### src/rtl/tty_pkg.sv
// Shared constants and FSM state type for the TTY UART transmitter.
package tty_pkg;

  localparam int unsigned CLKS_PER_BIT_DEFAULT = 868;
  localparam int unsigned FIFO_DEPTH_DEFAULT   = 4;
  localparam int unsigned TTY_CHAR_W           = 7;

  typedef enum logic [1:0] {
    ST_IDLE,
    ST_START,
    ST_DATA,
    ST_STOP
  } tty_tx_state_e;

endpackage

### src/rtl/tty_char_fifo.sv
// Character FIFO with wrap-around pointers, occupancy count and registered flags.
module tty_char_fifo
  import tty_pkg::*;
#(
  parameter int unsigned DEPTH = FIFO_DEPTH_DEFAULT,
  parameter int unsigned WIDTH = TTY_CHAR_W
) (
  input  logic             clk,
  input  logic             rst_n,
  input  logic             push,
  input  logic             pop,
  input  logic             flush,
  input  logic [WIDTH-1:0] din,
  output logic [WIDTH-1:0] dout,
  output logic             full,
  output logic             empty
);

  localparam int unsigned AW      = $clog2(DEPTH);
  localparam logic [AW:0] DEPTH_C = (AW + 1)'(DEPTH);

  logic [WIDTH-1:0] mem [DEPTH];
  logic [AW-1:0]    wr_ptr, rd_ptr;
  logic [AW:0]      count, count_n;
  logic             push_ok, pop_ok;

  // Acceptance uses the flags as they stood before the edge, so a push while
  // full is dropped even if a pop frees a slot in the same cycle.
  assign push_ok = push && !full;
  assign pop_ok  = pop && !empty;
  assign dout    = mem[rd_ptr];

  always_comb begin
    count_n = count;
    if (flush)
      count_n = '0;
    else if (push_ok && !pop_ok)
      count_n = count + (AW + 1)'(1);
    else if (pop_ok && !push_ok)
      count_n = count - (AW + 1)'(1);
  end

  always_ff @(posedge clk or negedge rst_n) begin
    if (!rst_n) begin
      wr_ptr <= '0;
      rd_ptr <= '0;
      count  <= '0;
      full   <= 1'b0;
      empty  <= 1'b1;
    end else begin
      count <= count_n;
      full  <= (count_n == DEPTH_C);
      empty <= (count_n == '0);
      if (flush) begin
        wr_ptr <= '0;
        rd_ptr <= '0;
      end else begin
        if (push_ok) wr_ptr <= wr_ptr + AW'(1);
        if (pop_ok)  rd_ptr <= rd_ptr + AW'(1);
      end
    end
  end

  always_ff @(posedge clk) begin
    if (push_ok && !flush) mem[wr_ptr] <= din;
  end

endmodule

### src/rtl/tty_uart_tx.sv
// TTY character output: edge-detected writes into a FIFO, drained as 8N1 UART frames.
module tty_uart_tx
  import tty_pkg::*;
#(
  parameter int unsigned CLKS_PER_BIT = CLKS_PER_BIT_DEFAULT,
  parameter int unsigned FIFO_DEPTH   = FIFO_DEPTH_DEFAULT
) (
  input  logic                  clk,
  input  logic                  reset,
  input  logic [TTY_CHAR_W-1:0] TTY_data,
  input  logic                  TTY_en,
  input  logic                  TTY_clear,
  output logic                  TTY_ready,
  output logic                  tx,
  output logic                  tx_busy
);

  localparam logic [15:0] BAUD_LAST = 16'(CLKS_PER_BIT - 1);

  logic [1:0]            rst_sync;
  logic                  rst_n;
  logic                  en_d;
  logic                  push, pop;
  logic                  fifo_full, fifo_empty;
  logic [TTY_CHAR_W-1:0] fifo_dout;

  tty_tx_state_e state, state_n;
  logic [15:0]   baud_cnt, baud_cnt_n;
  logic [2:0]    bit_idx, bit_idx_n;
  logic [7:0]    shreg, shreg_n;
  logic          tx_n;

  // Assertion is immediate; release is delayed by two clocks.
  always_ff @(posedge clk or negedge reset) begin
    if (!reset) rst_sync <= '0;
    else        rst_sync <= {rst_sync[0], 1'b1};
  end
  assign rst_n = rst_sync[1];

  always_ff @(posedge clk or negedge rst_n) begin
    if (!rst_n) en_d <= 1'b0;
    else        en_d <= TTY_en;
  end

  assign push = TTY_en && !en_d && !TTY_clear;

  tty_char_fifo #(
    .DEPTH (FIFO_DEPTH),
    .WIDTH (TTY_CHAR_W)
  ) u_fifo (
    .clk   (clk),
    .rst_n (rst_n),
    .push  (push),
    .pop   (pop),
    .flush (TTY_clear),
    .din   (TTY_data),
    .dout  (fifo_dout),
    .full  (fifo_full),
    .empty (fifo_empty)
  );

  // tx_n is the line level for the cycle after the edge, so tx is a plain flop.
  always_comb begin
    state_n    = state;
    baud_cnt_n = baud_cnt + 16'd1;
    bit_idx_n  = bit_idx;
    shreg_n    = shreg;
    tx_n       = tx;
    pop        = 1'b0;
    unique case (state)
      ST_IDLE: begin
        baud_cnt_n = '0;
        tx_n       = 1'b1;
        if (!fifo_empty) begin
          pop     = 1'b1;
          shreg_n = {1'b0, fifo_dout};
          state_n = ST_START;
          tx_n    = 1'b0;
        end
      end
      ST_START: begin
        if (baud_cnt == BAUD_LAST) begin
          state_n    = ST_DATA;
          baud_cnt_n = '0;
          bit_idx_n  = '0;
          tx_n       = shreg[0];
        end
      end
      ST_DATA: begin
        if (baud_cnt == BAUD_LAST) begin
          baud_cnt_n = '0;
          if (bit_idx == 3'd7) begin
            state_n = ST_STOP;
            tx_n    = 1'b1;
          end else begin
            bit_idx_n = bit_idx + 3'd1;
            tx_n      = shreg[bit_idx_n];
          end
        end
      end
      ST_STOP: begin
        if (baud_cnt == BAUD_LAST) begin
          state_n    = ST_IDLE;
          baud_cnt_n = '0;
          tx_n       = 1'b1;
        end
      end
      default: state_n = ST_IDLE;
    endcase
    if (TTY_clear) begin
      state_n    = ST_IDLE;
      baud_cnt_n = '0;
      bit_idx_n  = '0;
      tx_n       = 1'b1;
      pop        = 1'b0;
    end
  end

  always_ff @(posedge clk or negedge rst_n) begin
    if (!rst_n) begin
      state    <= ST_IDLE;
      baud_cnt <= '0;
      bit_idx  <= '0;
      shreg    <= '0;
      tx       <= 1'b1;
    end else begin
      state    <= state_n;
      baud_cnt <= baud_cnt_n;
      bit_idx  <= bit_idx_n;
      shreg    <= shreg_n;
      tx       <= tx_n;
    end
  end

  assign TTY_ready = !fifo_full;
  assign tx_busy   = (state != ST_IDLE) || !fifo_empty;

endmodule

### config.mk
export PLATFORM = asap7
export DESIGN_NAME = tty_uart_tx
export DESIGN_NICKNAME = d
export VERILOG_FILES = /design/src/rtl/tty_pkg.sv /design/src/rtl/tty_char_fifo.sv /design/src/rtl/tty_uart_tx.sv
export SDC_FILE = /design/constraint.sdc
export NUM_CORES = 1
export LEC_CHECK = 0
export ABC_AREA = 1
export BUFFER_PORTS_ARGS = -buffer_cell BUFx3_ASAP7_75t_R
export CAP_MARGIN = 15
export CORE_MARGIN = 1
export CORE_UTILIZATION = 30
export CORNER = BC
export CTS_CLUSTER_DIAMETER = 5
export DETAILED_ROUTE_END_ITERATION = 10
export GPL_TIMING_DRIVEN = 0
export PLACE_DENSITY = 0.51
export SLEW_MARGIN = 20
export SYNTH_ARGS = -nofsm -noshare
export SYNTH_HDL_FRONTEND = slang
export SYNTH_SLANG_ARGS = --single-unit
### constraint.sdc
# times in ps, capacitances in fF
create_clock -name clk -period 240 [get_ports clk]
set_clock_uncertainty 10 [all_clocks]
set_input_delay 0 -clock clk [delete_from_list [all_inputs] [get_ports clk]]
set_output_delay 0 -clock clk [all_outputs]
set_load 1 [all_outputs]
==> results of run 1 <==
cell type report:
class	instances	area [um2]
Clock inverter	6	0.773
Tap cell	98	2.86
Sequential cell	69	23.7
Clock buffer	10	0.991
Multi-Input combinational cell	252	26.5
Tie cell	42	1.84
Inverter	46	2.19
Fill cell	851	111
Timing Repair Buffer	65	5.21
Buffer	12	1.31
worst min-delay path by stage:
stage / depth (start not counted) / endpoint / startpoint
after floorplan: 0 / rst_sync[0] / reset
after global placement: 1 / rst_sync[1] / reset
after detailed placement: 1 / rst_sync[1] / reset
after CTS: 6 / en_d / TTY_en
after global routing: 6 / u_fifo.mem[3][1] / TTY_data[1]
final: 6 / u_fifo.mem[3][1] / TTY_data[1]
power breakdown:
group / switching, W / internal, W
logic: 0.000348 / 0.000310
clock network: 0.000182 / 0.000113
registers: 0.0000832 / 0.000537
critical path, stage by stage (launching register included):
cell and delay [ps]:
DFFASRHQNx1 59, NAND2x2 23, INVx4 11, NAND2x2 26
NAND2x2 17, OAI21x1 15, NOR2x2 12, NAND2x2 11
NAND2x2 11, NOR2x2 8
state kept, by name, indices dropped and copies added, names as in the netlist, 2 cells and up:
signal and flops:
rst_sync 2, u_fifo.mem 28, state 2, u_fifo.rd_ptr 2
bit_idx 3, u_fifo.wr_ptr 2, shreg 7, baud_cnt 16
u_fifo.count 3
per-stage QoR:
stage,std cells,cell area [um2],worst slack (ps),utilization [%],power (W)
after floorplan,421,55.5,35.1,-,0.00118
after global placement,531,59.4,21.7,33.7,0.00125
after detailed placement,533,59.9,22.8,33.9,0.00126
after CTS,600,65.3,18.2,37.0,0.00158
after global routing,600,65.3,11.5,37.0,0.00163
final,600,65.3,19.1,37.0,0.00157
cells by family after synthesis:
kind of cell | Yosys count | share of synthesized area [%]
other | 1 | 0.0814
flip-flops | 69 | 44.1
buffers and inverters | 58 | 6.51
AND/OR/NAND/NOR | 135 | 27.8
XOR/XNOR | 3 | 0.896
AO/OA/AOI/OAI | 114 | 20.6
what timing repair did:
action / in CTS / in global routing
hold buffers: 51 / 0
gates resized for setup: 0 / 0
hold endpoints to repair: 46 / 0
Yosys cell counts (3+ instances only):
library cell / n
NAND2x1: 21
AND3x4: 10
AOI21x1: 13
BUFx2: 6
NAND3x1: 9
XOR2x2: 3
AND3x1: 5
DFFASRHQNx1: 41
DFFHQNx1: 28
AND2x2: 9
OA21x2: 8
BUFx6f: 3
OAI21x1: 15
NAND2x2: 9
INVx1: 42
NOR2x2: 7
NOR2x1: 55
AO21x1: 73
layout by cell type (no fill, tap or decap), types with 10 or more instances in the layout:
master	n
DFFASRHQNx1	41
AOI21x1	13
AND3x4	10
DFFHQNx1	28
BUFx2	58
NOR2x1	55
OAI21x1	15
INVx1	42
BUFx3	14
TIEHIx1	42
NAND2x1	21
AO21x1	73
layer usage:
metal	global-route usage, %	vias to the layer above	part of all wire, %
M1	-	1431	-
M2	11.9	1941	44
M3	10.5	66	49
M4	1.72	22	4.0
M5	1.84	0	2.5
M6	0	0	0
M7	0	-	0
==> metrics.txt, run 1 <==
status completed; grt ovf 0; Worst EP arrival 245 ps; H-tree levels 3; worst hold-check path type primary input to flop; dominant synthesized flop cell DFFASRHQNx1; Hold Slack 3.36 ps; Peak supply drop 4130 uV; RSZ-0062 raised after global routing no; DRC 0; reg2reg end u_fifo.full; CP endpoint u_fifo.full; cell row count 49; dpl hpwl 659 um; Die W 15.4 um; DRT Pass-1 Iters 3; Synth cell types 32; # setup viols final 0; r2r setup slk 19 ps; post-synth top area share 28.9%; n_diodes 0; Fmax 4.53 GHz; min Tclk post-route 221 ps; Area Overhead vs Synth 21.6%; IO buf count 12; clk root buf BUFx4; largest net degree at the start of global routing 17; Post-synth ARST share 59.4%; M4 wire len 37 um; cell accounting for the most synthesized area DFFASRHQNx1; Fin. Hold Viols 0; Core ar. 176 um2; I/O pin count 14; Clock Latency Late Sink 48 ps; Final ANT Viol Nets 0; Slew Limit Fails 0; synthesis warning total 1; detailed-route wire length per cell 1.56 um; clock sink count 69; initial core utilization 30.4%; Pwr Density 24100 nW/um2; final WL 934 um; Placer Congestion 0.525; number of nets in the layout 508; Syn Area/Cell 0.141 um2; Crit path required time 264 ps; post-CTS setup buffer count 0; via/cell ratio 5.77; wl on M2 413 um; CP Capture Type flop; post-route setup TNS 0 ps; Clock Path Buffers 2; M3 wire len 459 um; clock buffer count from CTS 9; clock edge transition at the registers on the reported setup and hold paths 19 ps; CP max FO 10; register area share after synthesis 44.1%; max_cap viols 0; drt initial violations 42; static leakage 33.2 nW; relative slew slack 74.7%; synthesized area 53.7 um2; CP startpoint state[0]; GRT Util Overall 5.30%; crit path kind flop to flop; Cells after Synth 380; vias in the first global route 3362; flops & latches, synth 69; share of layout cells above drive strength 1 29.9%; global-route wire length before repair 1550 um; Die ar. 237 um2; DR vias 3460; CTS tree built; Die H 15.4 um; Reg2Reg Depth 9; crit start category flop; Slew @ Worst Pin 80.9 ps; reg-to-reg startpoint state[0]; largest cells by area after synthesis DFFASRHQNx1 29%, DFFHQNx1 15%, AO21x1 12%; Tcrit/Tclk final 92.1%
Power figures use the tool's default switching activity.
==> inputs of run 2 (changes only) <==
CORE_ASPECT_RATIO = 1.2   (was unset)
==> run 2 against run 1 <==
- die area about the same
- power up 7.5%
- utilization up 1.1 points
- sequential share of layout area down 0.56 points
- maximum frequency down 0.78%
- count of clock-buffer cells in the layout up 1
- flip-flop and latch count unchanged
- first-iteration DRC count up 2.4%
- critical endpoint is now u_fifo.empty
==> metrics.txt, run 2 (same netlist as run 1, synthesis figures left out) <==
Die H 16.7 um; CP max FO 10; Final ANT Viol Nets 0; initial core utilization 30.9%; critical path's top delay family simple AND/OR/NAND/NOR gates; commonest cells after routing, fill and taps aside 73 x AO21x1, 57 x BUFx2, 55 x NOR2x1; DRT Pass-1 Iters 3; Slowest Stage Delay on Critical Path 59 ps; Seq. cell area 23.7 um2; status completed; Crit path required time 265 ps; post-route setup TNS 0 ps; H-tree levels 3; Clock Latency Late Sink 49 ps; # setup viols final 0; biggest regs u_fifo.mem: 28 flops, baud_cnt: 16 flops, shreg: 7 flops; Die W 14.2 um; grt ovf 0; Pwr Density 25500 nW/um2; IO buf count 12; number of nets in the layout 509; Finished Cell Area 66.4 um2; r2r setup slk 17 ps; Clock Path Buffers 2; largest net degree at the start of global routing 15; worst hold-check path type primary input to flop; CP bufs+invs 1; max_cap viols 0; clock buffer count from CTS 9; clock sink count 69; number of fill cells 875; clk root buf BUFx4; CTS tree built; slowest CP cell DFFASRHQNx1; Fin. Hold Viols 0; Slew @ Worst Pin 80.6 ps; clock edge transition at the registers on the reported setup and hold paths 20 ps; DP Area 60.1 um2; global-route wire length before repair 1560 um; Peak supply drop 5320 uV; drt initial violations 43; final WL 930 um; relative slew slack 74.8%; DRC 0; I/O pin count 14; Worst EP arrival 247 ps; Fmax 4.49 GHz; DR vias 3467; Area Overhead vs Synth 23.5%; Tcrit/Tclk final 92.8%; detailed-route wire length per cell 1.53 um; crit start category flop; vias in the first global route 3340; share of layout cells above drive strength 1 30.0%; Non-Filler Instances 609; Inst Count DP 542; Core ar. 174 um2; area occupied by multi-input gates 26.5 um2; Cell Chain, Critical Path NAND2x2, INVx4, NAND2x2, NAND2x2, OAI21x1, NOR2x2, NAND2x2, NAND2x2, NOR2x2; commonest non-fill, non-tap cell in the layout AO21x1; dpl hpwl 669 um; CP Capture Type flop; most used cell, CP NAND2x2; Placer Congestion 0.511; static leakage 34.0 nW; GRT Util Overall 5.20%; RSZ-0062 raised after global routing no; cell row count 53; via/cell ratio 5.69; n_diodes 0; Die ar. 237 um2; post-CTS setup buffer count 0; Hold Slack 2.67 ps; crit path kind flop to flop; utilization after layout 38.2%; min Tclk post-route 223 ps; most flop-heavy register u_fifo.mem; Slew Limit Fails 0; max FFs per register 28
[run 2: repair_timing]
| action | 4_1_cts | 5_1_grt |
|---|---|---|
| endpoints found under the hold margin | 47 | 0 |
| resized for setup | 0 | 0 |
| hold buffers | 51 | 0 |
[run 2: power by group]
part	leakage [nW]	internal, W	total (W)	switching (W)
clock	2.04	0.000218	0.000413	0.000195
sequential	8.28	0.000536	0.000618	0.0000819
combinational	23.7	0.000309	0.000660	0.000350
total	34.0	0.00106	0.00169	0.000627
[run 2: metal layers]
metal | vias to the layer above | global-route usage [%] | wire length, um
M7 | - | 0 | 0
M6 | 0 | 0 | 0
M5 | 0 | 1.61 | 18
M4 | 14 | 1.69 | 37
M3 | 74 | 10.8 | 489
M2 | 1946 | 11.2 | 383
M1 | 1433 | - | -
[run 2: layout make-up]
| class | instances | area share (%) |
|---|---|---|
| buffer | 12 | 1.98 |
| clock buffer | 11 | 2.70 |
| clock inverter | 5 | 1.14 |
| inverter | 46 | 3.30 |
| multi-input combinational | 252 | 39.9 |
| sequential | 69 | 35.7 |
| tap | 106 | 4.66 |
| tie | 42 | 2.77 |
| timing repair buffer | 66 | 7.84 |
[run 2: worst paths after layout]
| path | from | end | cells after the start |
|---|---|---|---|
| max reg2reg | state[0] | u_fifo.empty | 9 |
| max in group asynchronous | rst_sync[1] | u_fifo.empty | 3 |
| min | TTY_en | en_d | 6 |
| max | state[0] | u_fifo.empty | 9 |
| min in group asynchronous | reset | rst_sync[1] | 8 |
| min reg2reg | rst_sync[0] | rst_sync[1] | 1 |
[run 2: tightest hold or removal path: stages]
cell	delay, ps
BUFx2	10
BUFx2	12
BUFx2	12
BUFx3	11
BUFx2	12
BUFx2	16
[run 2: per-stage QoR]
stage                     worst slack [ps]  power [W]
after global routing                  9.16    0.00175
after global placement                20.7    0.00126
after floorplan                       35.1    0.00118
final                                 17.3    0.00169
after CTS                             15.8    0.00170
after detailed placement              20.5    0.00126
==> inputs of run 3 (changes only) <==
CORE_UTILIZATION = 55   (was 30)
PLACE_DENSITY = 0.78   (was 0.51)
==> run 3 against run 2 <==
- critical path depth unchanged
- combinational power down 2%
- largest cell class unchanged
- via count down 0.46%
- wire length down 9.0%
- largest power group unchanged
- final cell count down 4.8%
- power down 10%
- register-to-register slack about the same
- flip-flop and latch count unchanged
==> metrics.txt, run 3 (same netlist as run 1, synthesis figures left out) <==
status completed; Slew Limit Fails 0; post-CTS setup buffer count 0; max FFs per register 28; Peak supply drop 6550 uV; slowest CP cell DFFASRHQNx1; global-route wire length before repair 1480 um; number of nets in the layout 508; DRT Pass-1 Iters 3; static leakage 33.1 nW; DRC 0; Slowest Stage Delay on Critical Path 60 ps; H-tree levels 3; share of power burned in registers 40.9%; IO buf count 12; Die W 11.0 um; CTS tree built; number of fill cells 478; CP Capture Type flop; wl on M2 309 um; Slew @ Worst Pin 78.3 ps; grt ovf 0; Fin. Hold Viols 0; r2r setup slk 17 ps; largest net degree at the start of global routing 40; Seq. cell area 23.7 um2; Post-CTS Resized 0; crit start category flop; I/O pin count 14; Area Overhead vs Synth 19.7%; CP max FO 10; commonest non-fill, non-tap cell in the layout AO21x1; clock buffer count from CTS 9; via/cell ratio 5.95; clock sink count 69; # setup viols final 0; Pwr Total 0.00151 W; Psw 0.000582 W; max_cap viols 0; min Tclk post-route 223 ps; Worst EP arrival 245 ps; final WL 846 um; Clock power frac 16.3%; Crit path required time 262 ps; Fmax 4.48 GHz; n_diodes 0; most used cell, CP NAND2x2; relative slew slack 75.5%; Internal 0.000932 W; drt initial violations 88; biggest regs u_fifo.mem: 28 flops, baud_cnt: 16 flops, shreg: 7 flops; Cell Chain, Critical Path NAND2x2, INVx4, NAND2x2, NAND2x2, OAI21x1, NOR2x2, NAND2x2, NAND2x2, NOR2x2; Clock Latency Late Sink 47 ps; post-route setup TNS 0 ps; Clock Path Buffers 2; Pwr Density 23500 nW/um2; Tcrit/Tclk final 93.0%; area occupied by multi-input gates 26.5 um2; M3 wire len 468 um; DR vias 3451; critical path's top delay family simple AND/OR/NAND/NOR gates; GRT Util Overall 8.01%; Die H 12.8 um; dpl hpwl 617 um; M4 wire len 51 um; most flop-heavy register u_fifo.mem; Core ar. 94.4 um2; logic gate share of total power 42.8%; Die ar. 141 um2; highest metal used M5; initial core utilization 56.9%; CP bufs+invs 1; cell row count 39; crit path kind flop to flop; worst hold-check path type primary input to flop; share of layout cells above drive strength 1 29.7%; clk root buf BUFx2; detailed-route wire length per cell 1.46 um; Final ANT Viol Nets 0; Net Sw Frac 38.5%; RSZ-0062 raised after global routing no; Placer Congestion 0.544; clock edge transition at the registers on the reported setup and hold paths 23 ps; vias in the first global route 3449; commonest cells after routing, fill and taps aside 73 x AO21x1, 67 x BUFx2, 55 x NOR2x1
## run 3: worst paths after layout
kind | from | end | depth (start not counted)
min in group asynchronous | reset | rst_sync[1] | 8
worst min register to register | rst_sync[0] | rst_sync[1] | 1
worst max-delay path | state[0] | u_fifo.full | 9
worst max register to register | state[0] | u_fifo.full | 9
max in group asynchronous | rst_sync[1] | tx | 3
worst min-delay path | TTY_en | en_d | 6
## run 3: timing repair
action / 4_1_cts / 5_1_grt
hold buffers: 51 / 0
hold endpoints to repair: 47 / 0
endpoints found under the setup margin: 0 / 0
## run 3: layout make-up
| class | instances | share of cell area (%) |
|---|---|---|
| buffer | 12 | 2.04 |
| clock buffer | 11 | 1.50 |
| clock inverter | 5 | 0.521 |
| inverter | 46 | 3.40 |
| multi-input combinational | 252 | 41.2 |
| sequential | 69 | 36.9 |
| tap | 78 | 3.54 |
| tie | 42 | 2.86 |
| timing repair buffer | 65 | 8.14 |
## run 3: layer usage
metal | GRT usage, % | vias to the layer above
M4 | 2.67 | 19
M3 | 18.1 | 117
M6 | 0 | 0
M7 | 0 | -
M2 | 15.9 | 1884
M5 | 2.25 | 0
M1 | - | 1431
## run 3: worst reg2reg max path, delay by kind of cell, from the launching register on
family	cells	stage delay, ps
AO/OA/AOI/OAI	1	16
buffers and inverters	1	11
AND/OR/NAND/NOR	7	113
flip-flops	1	60
## run 3: through the flow
stage          area [um2]  setup slack [ps]  hold WS [ps]  utilization (%)  cells
2_1_floorplan        55.5              35.1         -26.9                -    421
3_3_place_gp         58.8              22.1         -17.7             62.3    511
3_5_place_dp         58.8              21.0         -17.6             62.3    511
4_1_cts              63.9              17.0          1.85             67.7    578
5_1_grt              64.3              10.5         0.537             68.1    580
6_report             64.3              16.9          4.26             68.1    580
## run 3: power groups by stage
stage / Clock, W / Sequential (W) / Combinational [W]
4_1_cts: 0.000251 / 0.000620 / 0.000647
6_report: 0.000247 / 0.000619 / 0.000647
3_3_place_gp: 0 / 0.000632 / 0.000614
3_5_place_dp: 0 / 0.000635 / 0.000621
2_1_floorplan: 0 / 0.000626 / 0.000557
5_1_grt: 0.000264 / 0.000628 / 0.000681
